<file path="config.mk">
export PLATFORM = ihp-sg13g2
export DESIGN_NAME = sram_arbiter
export DESIGN_NICKNAME = d
export VERILOG_FILES = /design/src/rtl/sram_arb_pkg.sv /design/src/rtl/sram_arbiter_rr_picker.sv /design/src/rtl/sram_arbiter.sv
export SDC_FILE = /design/constraint.sdc
export NUM_CORES = 1
export LEC_CHECK = 0
export BUFFER_PORTS_ARGS = -buffer_cell sg13g2_buf_2
export CORE_AREA = 25 25 130 133
export CTS_CLUSTER_SIZE = 7
export DETAILED_ROUTE_END_ITERATION = 6
export DIE_AREA = 0 0 155 158
export GPL_TIMING_DRIVEN = 1
export PLACE_DENSITY = 0.87
export SLEW_MARGIN = 20
export SYNTH_ARGS = -nofsm -noshare
export SYNTH_HDL_FRONTEND = slang
export SYNTH_SLANG_ARGS = --single-unit
</file>
<file path="constraint.sdc">
create_clock -name clk -period 1.32 [get_ports clk]
set_input_delay 0.198 -clock clk [delete_from_list [all_inputs] [get_ports clk]]
set_output_delay 0.198 -clock clk [all_outputs]
set_load 0.05 [all_outputs]
</file>
<file path="src/rtl/sram_arb_pkg.sv">
// Shared types and helpers for the SRAM round-robin arbiter.
package sram_arb_pkg;

  localparam int MASK_W     = 4;
  localparam int WORD_W     = 32;
  localparam int ADDR_W_MAX = 32;

  function automatic int addr_w(input int depth);
    return $clog2(depth);
  endfunction

  // Address is carried at full width so the struct is independent of MEM_DEPTH.
  typedef struct packed {
    logic                  we;
    logic [MASK_W-1:0]     mask;
    logic [ADDR_W_MAX-1:0] addr;
    logic [WORD_W-1:0]     wdata;
  } sram_req_t;

endpackage

</file>
<file path="src/rtl/sram_arbiter_rr_picker.sv">
// Combinational rotating-priority picker: first eligible index at or above prio,
// wrapping modulo N. Produces a one-hot grant plus the winner index.
module rr_picker #(
  parameter  int N  = 2,
  localparam int IW = (N > 1) ? $clog2(N) : 1
) (
  input  logic [N-1:0]  elig_i,
  input  logic [IW-1:0] prio_i,
  output logic [N-1:0]  grant_o,
  output logic [IW-1:0] winner_o,
  output logic          valid_o
);

  always_comb begin
    int idx;
    logic found;
    grant_o  = '0;
    winner_o = '0;
    found    = 1'b0;
    idx      = 0;
    for (int k = 0; k < N; k++) begin
      idx = (int'(prio_i) + k) % N;
      if (!found && elig_i[IW'(idx)]) begin
        found              = 1'b1;
        grant_o[IW'(idx)]  = 1'b1;
        winner_o           = IW'(idx);
      end
    end
    valid_o = found;
  end

endmodule

</file>
<file path="src/rtl/sram_arbiter.sv">
// Round-robin sharing of one single-port SRAM between NUM_REQ requesters, with a
// one-entry registered response slot per requester.
module sram_arbiter
  import sram_arb_pkg::*;
#(
  parameter  int NUM_REQ    = 2,
  parameter  int MEM_DEPTH  = 2048,
  parameter  int DATA_WIDTH = 32,
  localparam int AW         = addr_w(MEM_DEPTH),
  localparam int IW         = (NUM_REQ > 1) ? $clog2(NUM_REQ) : 1
) (
  input  logic                          clk,
  input  logic                          reset,
  input  logic [NUM_REQ-1:0]            req_valid,
  output logic [NUM_REQ-1:0]            req_ready,
  input  logic [NUM_REQ-1:0]            req_we,
  input  logic [MASK_W*NUM_REQ-1:0]     req_mask,
  input  logic [AW*NUM_REQ-1:0]         req_addr,
  input  logic [DATA_WIDTH*NUM_REQ-1:0] req_wdata,
  output logic [NUM_REQ-1:0]            rsp_valid,
  input  logic [NUM_REQ-1:0]            rsp_ready,
  output logic [DATA_WIDTH*NUM_REQ-1:0] rsp_rdata,
  output logic                          sram_write_en,
  output logic                          sram_read_en,
  output logic [MASK_W-1:0]             sram_mask,
  output logic [AW-1:0]                 sram_address,
  output logic [DATA_WIDTH-1:0]         sram_write_data,
  input  logic [DATA_WIDTH-1:0]         sram_read_data
);

  logic [NUM_REQ-1:0] elig;
  logic [NUM_REQ-1:0] grant;
  logic [IW-1:0]      winner;
  logic               any_grant;
  logic [IW-1:0]      prio_q, prio_d;
  sram_req_t          reqs [NUM_REQ];
  sram_req_t          sel;

  for (genvar gi = 0; gi < NUM_REQ; gi++) begin : g_slot
    logic                  valid_q, valid_d;
    logic [DATA_WIDTH-1:0] rdata_q, rdata_d;

    // A full slot may still take a new grant if it is being drained this cycle.
    assign elig[gi] = !reset && req_valid[gi] && (!valid_q || rsp_ready[gi]);

    assign reqs[gi] = '{
      we:    req_we[gi],
      mask:  req_mask[gi*MASK_W +: MASK_W],
      addr:  ADDR_W_MAX'(req_addr[gi*AW +: AW]),
      wdata: req_wdata[gi*DATA_WIDTH +: DATA_WIDTH]
    };

    always_comb begin
      valid_d = valid_q;
      rdata_d = rdata_q;
      if (grant[gi]) begin
        valid_d = 1'b1;
        rdata_d = sel.we ? '0 : sram_read_data;
      end else if (rsp_ready[gi]) begin
        valid_d = 1'b0;
      end
    end

    always_ff @(posedge clk) begin
      if (reset) begin
        valid_q <= 1'b0;
        rdata_q <= '0;
      end else begin
        valid_q <= valid_d;
        rdata_q <= rdata_d;
      end
    end

    assign rsp_valid[gi]                          = valid_q;
    assign rsp_rdata[gi*DATA_WIDTH +: DATA_WIDTH] = rdata_q;
  end

  rr_picker #(.N(NUM_REQ)) u_picker (
    .elig_i   (elig),
    .prio_i   (prio_q),
    .grant_o  (grant),
    .winner_o (winner),
    .valid_o  (any_grant)
  );

  assign req_ready = grant;
  assign sel       = reqs[winner];

  if (AW < ADDR_W_MAX) begin : g_addr_hi
    logic unused_addr_hi;
    assign unused_addr_hi = ^sel.addr[ADDR_W_MAX-1:AW];
  end

  // Idle cycles drive the SRAM with all zeros; reads never carry a mask.
  always_comb begin
    sram_write_en   = 1'b0;
    sram_read_en    = 1'b0;
    sram_mask       = '0;
    sram_address    = '0;
    sram_write_data = '0;
    if (any_grant) begin
      sram_address = sel.addr[AW-1:0];
      if (sel.we) begin
        sram_write_en   = 1'b1;
        sram_mask       = sel.mask;
        sram_write_data = sel.wdata;
      end else begin
        sram_read_en = 1'b1;
      end
    end
  end

  always_comb begin
    prio_d = prio_q;
    if (any_grant) begin
      prio_d = (int'(winner) == NUM_REQ - 1) ? '0 : winner + 1'b1;
    end
  end

  always_ff @(posedge clk) begin
    if (reset) begin
      prio_q <= '0;
    end else begin
      prio_q <= prio_d;
    end
  end

endmodule

</file>
; ---- Yosys cells after proc, flatten, opt, wreduce, memory -nomap -nowiden
; Index checks and enable logic that the tools add are counted.
[classes]
magnitude_cmp = 5
add_sub_neg = 2
bitwise_logic = 2
mux = 32
reduce_logical = 11
[ops]
columns = op, n
row1 = two-way mux 69 bit, 3
row2 = two-way mux 32 bit, 3
row3 = two-way mux 1 bit, 19
row4 = two-way mux 11 bit, 1
row5 = two-way mux 4 bit, 2
row6 = "< comparator 1 x 3 -> 1 bit, second input constant", 2
row7 = logical AND 1 bit, 5
row8 = two-way mux 2 bit, 2
row9 = nonzero test 2 bit, 2
row10 = zero test 1 bit, 3
row11 = "adder 1 bit, second input constant", 2
row12 = demux 1 bit (select 1 bit), 2
row13 = ">= comparator 1 bit, second input constant", 2
row14 = ">= comparator 2 bit, second input constant", 1
row15 = inverter 1 -> 2 bit, 1
row16 = bitwise OR 2 bit, 1
row17 = logical OR 1 bit, 1
[totals]
inputBits = 134
word_cells = 57
reg_bits = 67

; ---- Logic depth before layout (Yosys ltp)
; Gate-level depths: netlist of run 1.
[logic_depth]
word_depth = 15
mapped_depth = 7
ltp_nobuf = 3

; ---- Hierarchy
; Synthesis of run 1 repeated with hierarchy kept, for this count alone.
[unflattened]
hier_cells = 429
hier_area_um2 = 6305.0
[modules_own_cells]
columns = module, area_each_um2, cells_per_inst, seq_area_each_um2, n_inst
row1 = sram_arbiter, 6261.5, 424, 3282.2, 1
row2 = rr_picker, 43.5, 5, 0.0, 1

; ---- Least setup slack after synthesis of run 1
; OpenSTA, ideal clock, no wires.
[synth_path]
path_type = in2out
startpoint = in rsp_ready[0]
endpoint = out req_ready[0]
arrival_time_ns = 0.901
path_buffers = 4
setup_slack_ns = 0.221
cell_stages = 7
cell_sequence = nand2b_2 -> buf_8 -> nand3b_1 -> buf_8 -> buf_16 -> nor2_2 -> buf_1
[synth_via]
elab_chain_cells = 8
elab_cells_between_ends = 12
cone_classes = 7 x mux / 1 x bitwise / 4 x reduce/logical
[synth_rtl]
columns = item, line_no
row1 = "start, declared", sram_arbiter.sv:21  ; input logic [NUM_REQ-1:0] rsp_ready,
row2 = logical OR 1 bit *, sram_arbiter.sv:44  ; assign elig[gi] = !reset && req_valid[gi] && (!valid_q || rsp_ready[gi]);
row3 = logical AND 1 bit *, sram_arbiter.sv:44
row4 = two-way mux 1 bit (implied by the code) (2 in a row), sram_arbiter_rr_picker.sv:23  ; if (!found && elig_i[IW'(idx)]) begin
row5 = two-way mux 1 bit, sram_arbiter_rr_picker.sv:23
row6 = zero test 1 bit, sram_arbiter_rr_picker.sv:23
row7 = logical AND 1 bit, sram_arbiter_rr_picker.sv:23
row8 = two-way mux 2 bit *, sram_arbiter_rr_picker.sv:23
row9 = "end, declared", sram_arbiter.sv:15  ; output logic [NUM_REQ-1:0] req_ready,
; Mark *: on every way between the ends. The rest lies on a longest branch, timed or not. The select of a mux whose other input is x is not followed.

; ---- Worst setup path in the final report of run 1
[layout_path]
startpoint = reg prio_q
endpoint = out sram_write_data[14]
[layout_via]
elab_chain_cells = 8
elab_cells_between_ends = 9
cone_classes = 1 x add/sub / 7 x mux / 1 x bitwise
[layout_rtl]
columns = item, line_no
row1 = "start, declared", sram_arbiter.sv:35  ; logic [IW-1:0] prio_q, prio_d;
row2 = "start signal, assigned", sram_arbiter.sv:124  ; prio_q <= prio_d;
row3 = adder 1 bit or two-way mux 1 bit (tied branches), "sram_arbiter_rr_picker.sv:22, sram_arbiter_rr_picker.sv:23"
row4 = two-way mux 1 bit *, sram_arbiter_rr_picker.sv:23
row5 = inverter 1 -> 2 bit (implied by the code) *, sram_arbiter.sv:87  ; assign sel = reqs[winner];
row6 = two-way mux 69 bit (implied by the code) * (3 in a row), sram_arbiter.sv:87
row7 = two-way mux 32 bit *, sram_arbiter.sv:103  ; if (sel.we) begin
row8 = two-way mux 32 bit *, sram_arbiter.sv:101  ; if (any_grant) begin
row9 = "end, declared", sram_arbiter.sv:27  ; output logic [DATA_WIDTH-1:0] sram_write_data,
; Marks and branches as above.

==> impl_metrics.yaml, run 1 <==
status:
  outcome: "completed"
critical_path:
  cp_slowest_stage_delay_ns: 0.21
  crit_path_max_fanout: 8
  critPathTopFamily: "buffers and inverters"
  cp_num_buf_inv: 3
  cpMostUsedCell: "buf_4"
  worstSetupEndpointType: "output pin"
  startpoint_type: "flop"
  crit_chain: "and2_2 -> buf_8 -> buf_4 -> a22oi_1 -> nor2_2 -> buf_4"
  arrival_ns: 1.12
  required_ns: 1.12
  cp_slowest_cell: "dfrbpq_2"
  critPathKind: "flop to output pin"
global_route:
  grt_usage_pct: 9.29
  overflow: 0
  grt_pass1_wl_um: 24400
  grt_pass1_vias: 3145
  grt_max_degree: 9
  antenna_found_initial: 0
clocking:
  clk_pin_slew_ns: 0.05
  clock-root-buffer: "buf_4"
  cts_tree: "done"
  cts_sinks: 34
  h-tree-depth: 3
  cts_max_path_buffers: 2
  clk_latency_ns: 0.22
  cts_made_buffers: 9
floorplan:
  dieHeight_um: 158
  initial_core_util_pct: 43.6
  core.rowCount: 28
  num_io_pins: 251
  core-area_mm2: 0.0110
  taps: 0
  dieArea_mm2: 0.0245
  die_w_um: 155
finish:
  diodes: 0
  syn_to_final_growth_pct: 57.7
  nets: 745
  final_cell_mix: "buf_2 (180), nor2_2 (49), a21oi_1 (45)"
  final_cells: 615
  final_util_pct: 68.8
  drive_gt1_share_pct: 49.3
  finalInstanceArea_mm2: 0.00758
  layout_commonest_cell: "buf_2"
yosys:
  syn_area_mm2: 0.00481
  netlist_instances: 330
  synth_seq_cells: 34
  ys_seq_area_share_pct: 34.6
  synth_cell_types: 22
  yosys_warnings: 1
  synth.avg_cell_area_um2: 14.6
detailed_routing:
  metal3_length_um: 7860
  vias: 3345
  drc: 0
  drt_iter0_drc: 249
  wl_metal4_um: 549
  wl_metal2_um: 10800
  routed.top_layer: "Metal4"
  avgRoutedWirePerCell_um: 31.2
  drt-total-wl_um: 19200
  routed_via_density: 5.44
  first_pass_iters: 4
  ant_nets: 0
power:
  ir_worst_vdd_mv: 4.08
  p_per_area_mw_per_mm2: 378
  leakage_nw: 279
place:
  place_area_mm2: 0.00684
  port_buffers: 214
  place_inst: 594
  gp_congestion: 0.651
  dp_hpwl_um: 15600
run:
  max_cap_viol_count: 0
timing:
  relSlewSlack_pct: 88.6
  setup_violations: 0
  rsz0062_at_grt: "true"
  timing_hold_violations_final: 0
  fin_hold_ws_ns: 0.152
  drv_fanout: 0
  min_period_ns: 1.32
  fmax_mhz: 760
  fin_skew_ns: 0.00728
  drv_slew: 0
  fin_tns_setup_ns: 0
  post-route-period-util_pct: 99.7
  worst_pin_slew_ns: 0.286
hold_path:
  worstHoldPathType: "input port to flop"
==> flip-flops by register name, indices dropped and copies added (netlist names) <==
register        flops
g_slot.rdata_q     32
prio_q              1
g_slot.valid_q      1
==> power breakdown <==
part / internal (W) / switching, W
clock network: 0.000263 / 0.000258
registers: 0.00145 / 0.0000155
logic: 0.000331 / 0.000554
total: 0.00204 / 0.000828
==> final timing paths <==
kind,from,endpoint,slack (ns),cells past startpoint
setup / recovery,prio_q,sram_write_data[14],0.004,6
hold / removal,sram_read_data[16],g_slot[0].rdata_q[16],0.15,3
setup reg to reg,g_slot[0].valid_q,g_slot[0].rdata_q[9],0.14,6
hold reg to reg,g_slot[0].rdata_q[13],g_slot[0].rdata_q[13],0.31,2
==> final cells by class <==
cell class | instances | area (um^2)
clock buffers | 9 | 131
multi-input cells | 216 | 2190
fillers | 560 | 3440
repair buffers | 280 | 3060
flip-flops and latches | 34 | 1670
clock inverters | 6 | 32.7
tie cells | 68 | 494
inverters | 2 | 10.9
==> worst register-to-register path: stages (launching register included) <==
cell and delay (ns):
dfrbpq_1 0.19, nand2b_2 0.04, buf_1 0.14, buf_1 0.17, buf_1 0.19, nand4_1 0.19
a21oi_1 0.13
==> cells in the mapped netlist <==
| master | n | area share (%) |
|---|---|---|
| buf_8 | 7 | 3.4 |
| and2_1 | 1 | 0.19 |
| nand4_1 | 32 | 7.2 |
| buf_2 | 13 | 2.5 |
| nor2_1 | 1 | 0.15 |
| o21ai_1 | 33 | 6.2 |
| tiehi | 1 | 0.15 |
| buf_1 | 44 | 6.6 |
| nand2b_2 | 1 | 0.30 |
| a22oi_1 | 36 | 8.1 |
| a21oi_1 | 45 | 8.5 |
| nor2b_1 | 12 | 2.3 |
| nand2b_1 | 1 | 0.19 |
| buf_4 | 7 | 2.1 |
| dfrbpq_1 | 34 | 35 |
| inv_1 | 2 | 0.23 |
| nor2_2 | 49 | 11 |
| nand2_1 | 1 | 0.15 |
| tielo | 1 | 0.15 |
| nor2b_2 | 3 | 0.79 |
| nand3b_1 | 1 | 0.26 |
| buf_16 | 5 | 4.7 |
==> metal layers <==
layer   vias up  GRT usage (%)
Metal5        -              0
Metal3      112           13.8
Metal4        0         0.0384
Metal1     1671              -
Metal2     1562           24.7
==> per-stage QoR <==
stage                     total power, W  setup slack (ns)
after global placement           0.00225             0.111
after global routing             0.00298           -0.0503
after detailed placement         0.00227            0.0407
final                            0.00287           0.00444
after CTS                        0.00279           -0.0191
after floorplan                  0.00206             0.221
==> kinds of logic (layout without fill, tap and decap cells) <==
logic type / count (synthesis) / count (layout) / share of synthesized area (%)
other cells: 2 / 68 / 0.302
compound gates: 114 / 114 / 22.8
buf+inv: 78 / 297 / 19.6
simple gates: 102 / 102 / 22.6
flops: 34 / 34 / 34.6
==> what timing repair did <==
item | 4_1_cts | 5_1_grt
gates resized for setup | 14 | 77
pin swaps | 1 | 4
hold buffers | 0 | 0
setup endpoints to repair | 44 | 47
setup buffers | 1 | 5
No activity file was read; power rests on OpenSTA's default activity.
==> inputs of run 2 (changes only) <==
--- a/config.mk
+++ b/config.mk
@@ -5,7 +5,7 @@
 export SDC_FILE = /design/constraint.sdc
 export NUM_CORES = 1
 export LEC_CHECK = 0
-export BUFFER_PORTS_ARGS = -buffer_cell sg13g2_buf_2
+export BUFFER_PORTS_ARGS = -buffer_cell sg13g2_buf_1
 export CORE_AREA = 25 25 130 133
 export CTS_CLUSTER_SIZE = 7
 export DETAILED_ROUTE_END_ITERATION = 6
==> run 2 against run 1 <==
Net effect:
- design area shrank 0.33%
- combinational power shrank 3.1%
- largest power group unchanged
- global-route usage is essentially flat
- critical path type unchanged
- highest routed layer unchanged
==> impl_metrics.yaml, run 2 (synthesis gave the netlist of run 1 again) <==
power:
  ir_worst_vdd_mv: 5.62
  p_sw_share_pct: 28.8
  p_per_area_mw_per_mm2: 375
  leakage_nw: 281
  p_int_w: 0.00202
  power.net_switching_w: 0.000818
  clkPwrFrac_pct: 18.3
  combPwrFrac_pct: 30.2
  seq_power_share_pct: 51.5
global_route:
  overflow: 0
  grt_max_degree: 9
  metal2_usage_pct: 24.5
  antenna_found_initial: 0
  grt_usage_pct: 9.33
  gr-max-usage-layer: "Metal2"
  grt_util_metal3_pct: 14.2
  grt.metal4_usage_pct: 0
  grt_pass1_vias: 3095
  grt_pass1_wl_um: 24300
critical_path:
  critPathKind: "flop to output pin"
  critPathTopFamily: "buffers and inverters"
  r2r_cells: 6
  r2r-start: "g_slot[0].valid_q"
  cp_num_buf_inv: 3
  crit_path_start: "prio_q"
  crit_path_max_fanout: 7
  worstSetupEndpointType: "output pin"
  cp.depth: 6
  arrival_ns: 1.09
  r2r_setup_slack_ns: 0.19
  crit_chain: "and2_2 -> buf_8 -> buf_2 -> a22oi_1 -> nor2_2 -> buf_8"
  cp_slowest_stage_delay_ns: 0.20
  startpoint_type: "flop"
  cp_slowest_cell: "dfrbpq_2"
  required_ns: 1.12
  cpMostUsedCell: "buf_8"
finish:
  largest_reg_flops: 32
  layout_commonest_cell: "buf_1"
  final_util_pct: 68.6
  syn_to_final_growth_pct: 57.1
  final_cell_mix: "buf_1 (198), buf_8 (57), nor2_2 (49)"
  top_regs: "g_slot.rdata_q (32), g_slot.valid_q (1), prio_q (1)"
  finalInstanceArea_mm2: 0.00756
  diodes: 0
  drive_gt1_share_pct: 23.5
  largest-register: "g_slot.rdata_q"
  nets: 743
hold_path:
  worstHoldPathType: "input port to flop"
  hold_start: "sram_read_data[2]"
  min_path_cells: 3
timing:
  fin_hold_ws_ns: 0.144
  setup_violations: 0
  fmax_mhz: 776
  drv_slew: 0
  timing_hold_violations_final: 0
  min_period_ns: 1.29
  worst_pin_slew_ns: 0.258
  relSlewSlack_pct: 89.7
  drv_fanout: 0
  post-route-period-util_pct: 97.6
  fin_skew_ns: 0.00398
floorplan:
  dieHeight_um: 158
  die_w_um: 155
  core-area_mm2: 0.0110
  taps: 0
  core.rowCount: 28
  num_io_pins: 251
  initial_core_util_pct: 43.6
  dieArea_mm2: 0.0245
run:
  max_cap_viol_count: 0
status:
  outcome: "completed"
clocking:
  cts_max_path_buffers: 2
  clock-root-buffer: "buf_4"
  clk_latency_ns: 0.23
  h-tree-depth: 3
  cts_made_buffers: 9
  cts_tree: "done"
  clk_pin_slew_ns: 0.04
  cts_sinks: 34
detailed_routing:
  drc: 0
  routed_via_density: 5.31
  avgRoutedWirePerCell_um: 29.4
  first_pass_iters: 4
  drt_iter0_drc: 203
  drt-total-wl_um: 18000
  vias: 3252
  ant_nets: 0
place:
  place_area_mm2: 0.00724
  gp_congestion: 0.649
  port_buffers: 214
  dp_hpwl_um: 15700
-- run 2: cell count changes in the layout (fill, tap and decap cells not counted) --
cell	delta
buf_8	+27
buf_2	-165
buf_4	-21
buf_1	+157
-- run 2: stage by stage --
stage / setup slack, ns / total power [W] / TNS, ns / std cells
2_1_floorplan: 0.221 / 0.00206 / 0 / 396
5_1_grt: -0.0297 / 0.00296 / -0.0765 / 613
3_3_place_gp: 0.0548 / 0.00228 / 0 / 590
3_5_place_dp: 0.0520 / 0.00230 / 0 / 590
6_report: 0.0313 / 0.00284 / 0 / 613
4_1_cts: -0.00809 / 0.00282 / -0.0348 / 607
-- run 2: power groups by stage --
stage                     registers [W]  clock network [W]  logic [W]
after floorplan                 0.00154                  0   0.000522
after global placement          0.00148                  0   0.000801
after detailed placement        0.00148                  0   0.000818
after CTS                       0.00146           0.000535   0.000827
after global routing            0.00146           0.000588   0.000915
final                           0.00146           0.000518   0.000858
-- run 2: metal layers --
layer / vias to the layer above / wire, um
Metal1: 1657 / -
Metal2: 1495 / 9740
Metal3: 100 / 7770
Metal4: 0 / 536
Metal5: - / 0
-- run 2: final timing paths --
| kind | to |
|---|---|
| max | sram_write_data[14] |
| min | g_slot[0].rdata_q[2] |
| max reg2reg | g_slot[0].rdata_q[6] |
| min reg2reg | g_slot[0].rdata_q[4] |
-- run 2: repair_timing --
item | in CTS | in global routing
gates resized for setup | 10 | 16
hold buffers | 0 | 0
endpoints found under the setup margin | 45 | 50
pin swaps | 1 | 7
setup buffers | 2 | 6
-- run 2: tightest hold or removal path, stage by stage --
cell and delay [ns]:
buf_1 0.05, nand4_1 0.04, a21oi_1 0.05
-- run 2: cell type report --
type                       count  area, um^2
clock inverter                 6        32.7
fill                         564        3470
clock buffer                   9         131
inverter                       2        10.9
multi-input combinational    216        2190
timing repair buffer         278        3030
tie                           68         494
sequential                    34        1670
==> inputs of run 3 (changes only) <==
--- a/config.mk
+++ b/config.mk
@@ -5,13 +5,14 @@
 export SDC_FILE = /design/constraint.sdc
 export NUM_CORES = 1
 export LEC_CHECK = 0
+export ABC_AREA = 1
 export BUFFER_PORTS_ARGS = -buffer_cell sg13g2_buf_1
-export CORE_AREA = 25 25 130 133
+export CORE_AREA = 25 25 129 132
 export CTS_CLUSTER_SIZE = 7
 export DETAILED_ROUTE_END_ITERATION = 6
-export DIE_AREA = 0 0 155 158
+export DIE_AREA = 0 0 154 157
 export GPL_TIMING_DRIVEN = 1
-export PLACE_DENSITY = 0.87
+export PLACE_DENSITY = 0.86
 export SLEW_MARGIN = 20
 export SYNTH_ARGS = -nofsm -noshare
 export SYNTH_HDL_FRONTEND = slang
==> run 3 against run 2 <==
Net effect:
- the flow now finishes with violations (setup timing)
- non-clock buffer count is 25 higher
- first-iteration DRC count is 28% higher
- setup slack worse by 0.19 ns
- sequential share of layout area is 1.8 points lower
- power is 2.8% higher
- global-route usage is 1.4 points higher
- clock power hardly changed
- largest power group unchanged
==> impl_metrics.yaml, run 3 <==
status:
  outcome: "finished, violations left"
  violations: "setup timing"
yosys:
  yosysMostFrequentCell: "nand2_1"
  synth.area.top_cells: "dfrbpq_1 (36%), nand2_1 (13%), a21oi_1 (9.7%)"
  synth_comb_area_leader: "compound AO/OA/AOI/OAI gates"
  synth_seq_cells: 34
  synth_compound_area_share_pct: 24.4
  synth_top_cell_by_area: "dfrbpq_1"
  synth_top_area_share_pct: 36.2
  syn_area_mm2: 0.00460
  ys_seq_area_share_pct: 36.2
  ys_top_cells_by_count: "nand2_1 (84), buf_1 (52), a21oi_1 (49)"
  synth_xor_area_share_pct: 0
  synth_simple_gate_area_share_pct: 22.2
  synth_cell_types: 19
  muxShareOfSynthArea_pct: 0
  yosys_warnings: 1
  ys.flop_type: "dfrbpq_1"
  netlist_instances: 363
  synth.avg_cell_area_um2: 12.7
clocking:
  clk_pin_slew_ns: 0.04
  clk_latency_ns: 0.22
  cts_sinks: 34
  clock-root-buffer: "buf_4"
  h-tree-depth: 3
  cts_tree: "done"
  cts_max_path_buffers: 2
  cts_made_buffers: 9
  cts.hold.buffers_added: 0
critical_path:
  crit_path_max_fanout: 6
  arrival_ns: 1.28
  startpoint_type: "flop"
  required_ns: 1.12
  worstSetupEndpointType: "output pin"
  r2r-start: "g_slot[0].valid_q"
  critPathKind: "flop to output pin"
  crit_path_start: "g_slot[0].valid_q"
global_route:
  grt_pass1_vias: 3394
  grt_usage_pct: 10.7
  overflow: 0
  grt_max_degree: 9
  grt_pass1_wl_um: 27500
  antenna_found_initial: 0
finish:
  layout_commonest_cell: "buf_1"
  top_regs: "g_slot.rdata_q (32), g_slot.valid_q (1), prio_q (1)"
  fillers: 440
  diodes: 0
  syn_to_final_growth_pct: 78.6
  nets: 810
  largest-register: "g_slot.rdata_q"
  drive_gt1_share_pct: 25.3
  multi_input_area_mm2: 0.00233
  seq_area_mm2: 0.00167
  largest_reg_flops: 32
  final_cells: 680
  final_cell_mix: "buf_1 (213), buf_8 (67), nand2_1 (59)"
power:
  power.net_switching_w: 0.000861
  p_per_area_mw_per_mm2: 355
  ir_worst_vdd_mv: 17.6
  leakage_nw: 231
  clkPwrFrac_pct: 17.7
  combPwrFrac_pct: 30.8
  seq_power_share_pct: 51.5
  p_int_w: 0.00206
  power.total_w: 0.00292
  p_sw_share_pct: 29.5
floorplan:
  core-area_mm2: 0.0105
  num_io_pins: 251
  core.rowCount: 27
  taps: 0
  dieHeight_um: 157
  initial_core_util_pct: 43.7
  die_w_um: 154
  dieArea_mm2: 0.0242
run:
  max_cap_viol_count: 0
hold_path:
  hold_start: "sram_read_data[11]"
  worstHoldPathType: "input port to flop"
timing:
  fin_hold_ws_ns: 0.153
  post-route-period-util_pct: 112
  timing_hold_violations_final: 0
  rsz0062_at_grt: "true"
  setup_violations: 49
  min_period_ns: 1.48
  fmax_mhz: 676
  drv_slew: 0
  drv_fanout: 0
  worst_pin_slew_ns: 0.255
  fin_skew_ns: 0.00457
  finalWorstSetupSlack_ns: -0.159
  relSlewSlack_pct: 89.8
place:
  gp_congestion: 0.645
  dp_hpwl_um: 16500
  port_buffers: 214
  place_inst: 637
detailed_routing:
  routed_via_density: 5.16
  ant_nets: 0
  vias: 3508
  drc: 0
  drt_iter0_drc: 259
  drt-total-wl_um: 20400
  avgRoutedWirePerCell_um: 30.0
  first_pass_iters: 4
-- run 3: layout make-up --
type | count | area share (%)
timing repair buffer | 303 | 42.0
sequential | 34 | 20.3
inverter | 19 | 1.41
multi-input combinational | 241 | 28.3
clock inverter | 6 | 0.397
clock buffer | 9 | 1.59
tie | 68 | 6.00
-- run 3: through the flow --
step	worst slack, ns	TNS (ns)	area (um^2)	util [%]
2_1_floorplan	-0.000584	-0.00526	5080	-
3_3_place_gp	-0.0285	-0.409	7420	70.4
3_5_place_dp	-0.0847	-1.37	7420	70.4
4_1_cts	-0.121	-4.31	8000	75.9
5_1_grt	-0.243	-9.74	8220	78.0
6_report	-0.159	-5.30	8220	78.0
-- run 3: power by group through the flow --
stage | logic [W] | clock network, W | registers (W)
floorplan | 0.000410 | 0 | 0.00162
global placement | 0.000789 | 0 | 0.00151
CTS | 0.000848 | 0.000526 | 0.00150
detailed placement | 0.000809 | 0 | 0.00152
global route | 0.000952 | 0.000578 | 0.00151
finish | 0.000899 | 0.000516 | 0.00150
-- run 3: worst paths after layout --
path	to	slack (ns)	cells after the start
max	sram_write_data[27]	-0.16	10
min	g_slot[0].rdata_q[11]	0.15	3
max reg2reg	g_slot[0].rdata_q[30]	0.04	12
min reg2reg	g_slot[0].rdata_q[20]	0.34	2
-- run 3: cell families after synthesis --
logic type,Yosys count
other,2
AND/OR/NAND/NOR,129
flip-flops,34
AO/OA/AOI/OAI,112
buffers and inverters,86
-- run 3: metal layers --
metal	share of wire, %	up-vias	wire (um)	global-route usage (%)
Metal1	-	1754	-	-
Metal5	0.38	-	78	0.161
Metal2	51	1616	10500	27.2
Metal4	3.9	2	802	0.192
Metal3	44	136	9040	16.6
-- run 3: what timing repair did --
action	in CTS	in global routing
endpoints found under the setup margin	48	73
setup buffers	17	15
pin swaps	30	5
gates resized for setup	62	26
-- run 3: critical path, cell delays in order, from the launching register on --
cell and delay (ns):
dfrbpq_2 0.20, inv_2 0.04, nor2_2 0.04, nor2_2 0.07
nand3_1 0.13, nand2_2 0.07, nand2_2 0.10, buf_1 0.11
buf_8 0.09, a21oi_2 0.09, buf_8 0.12
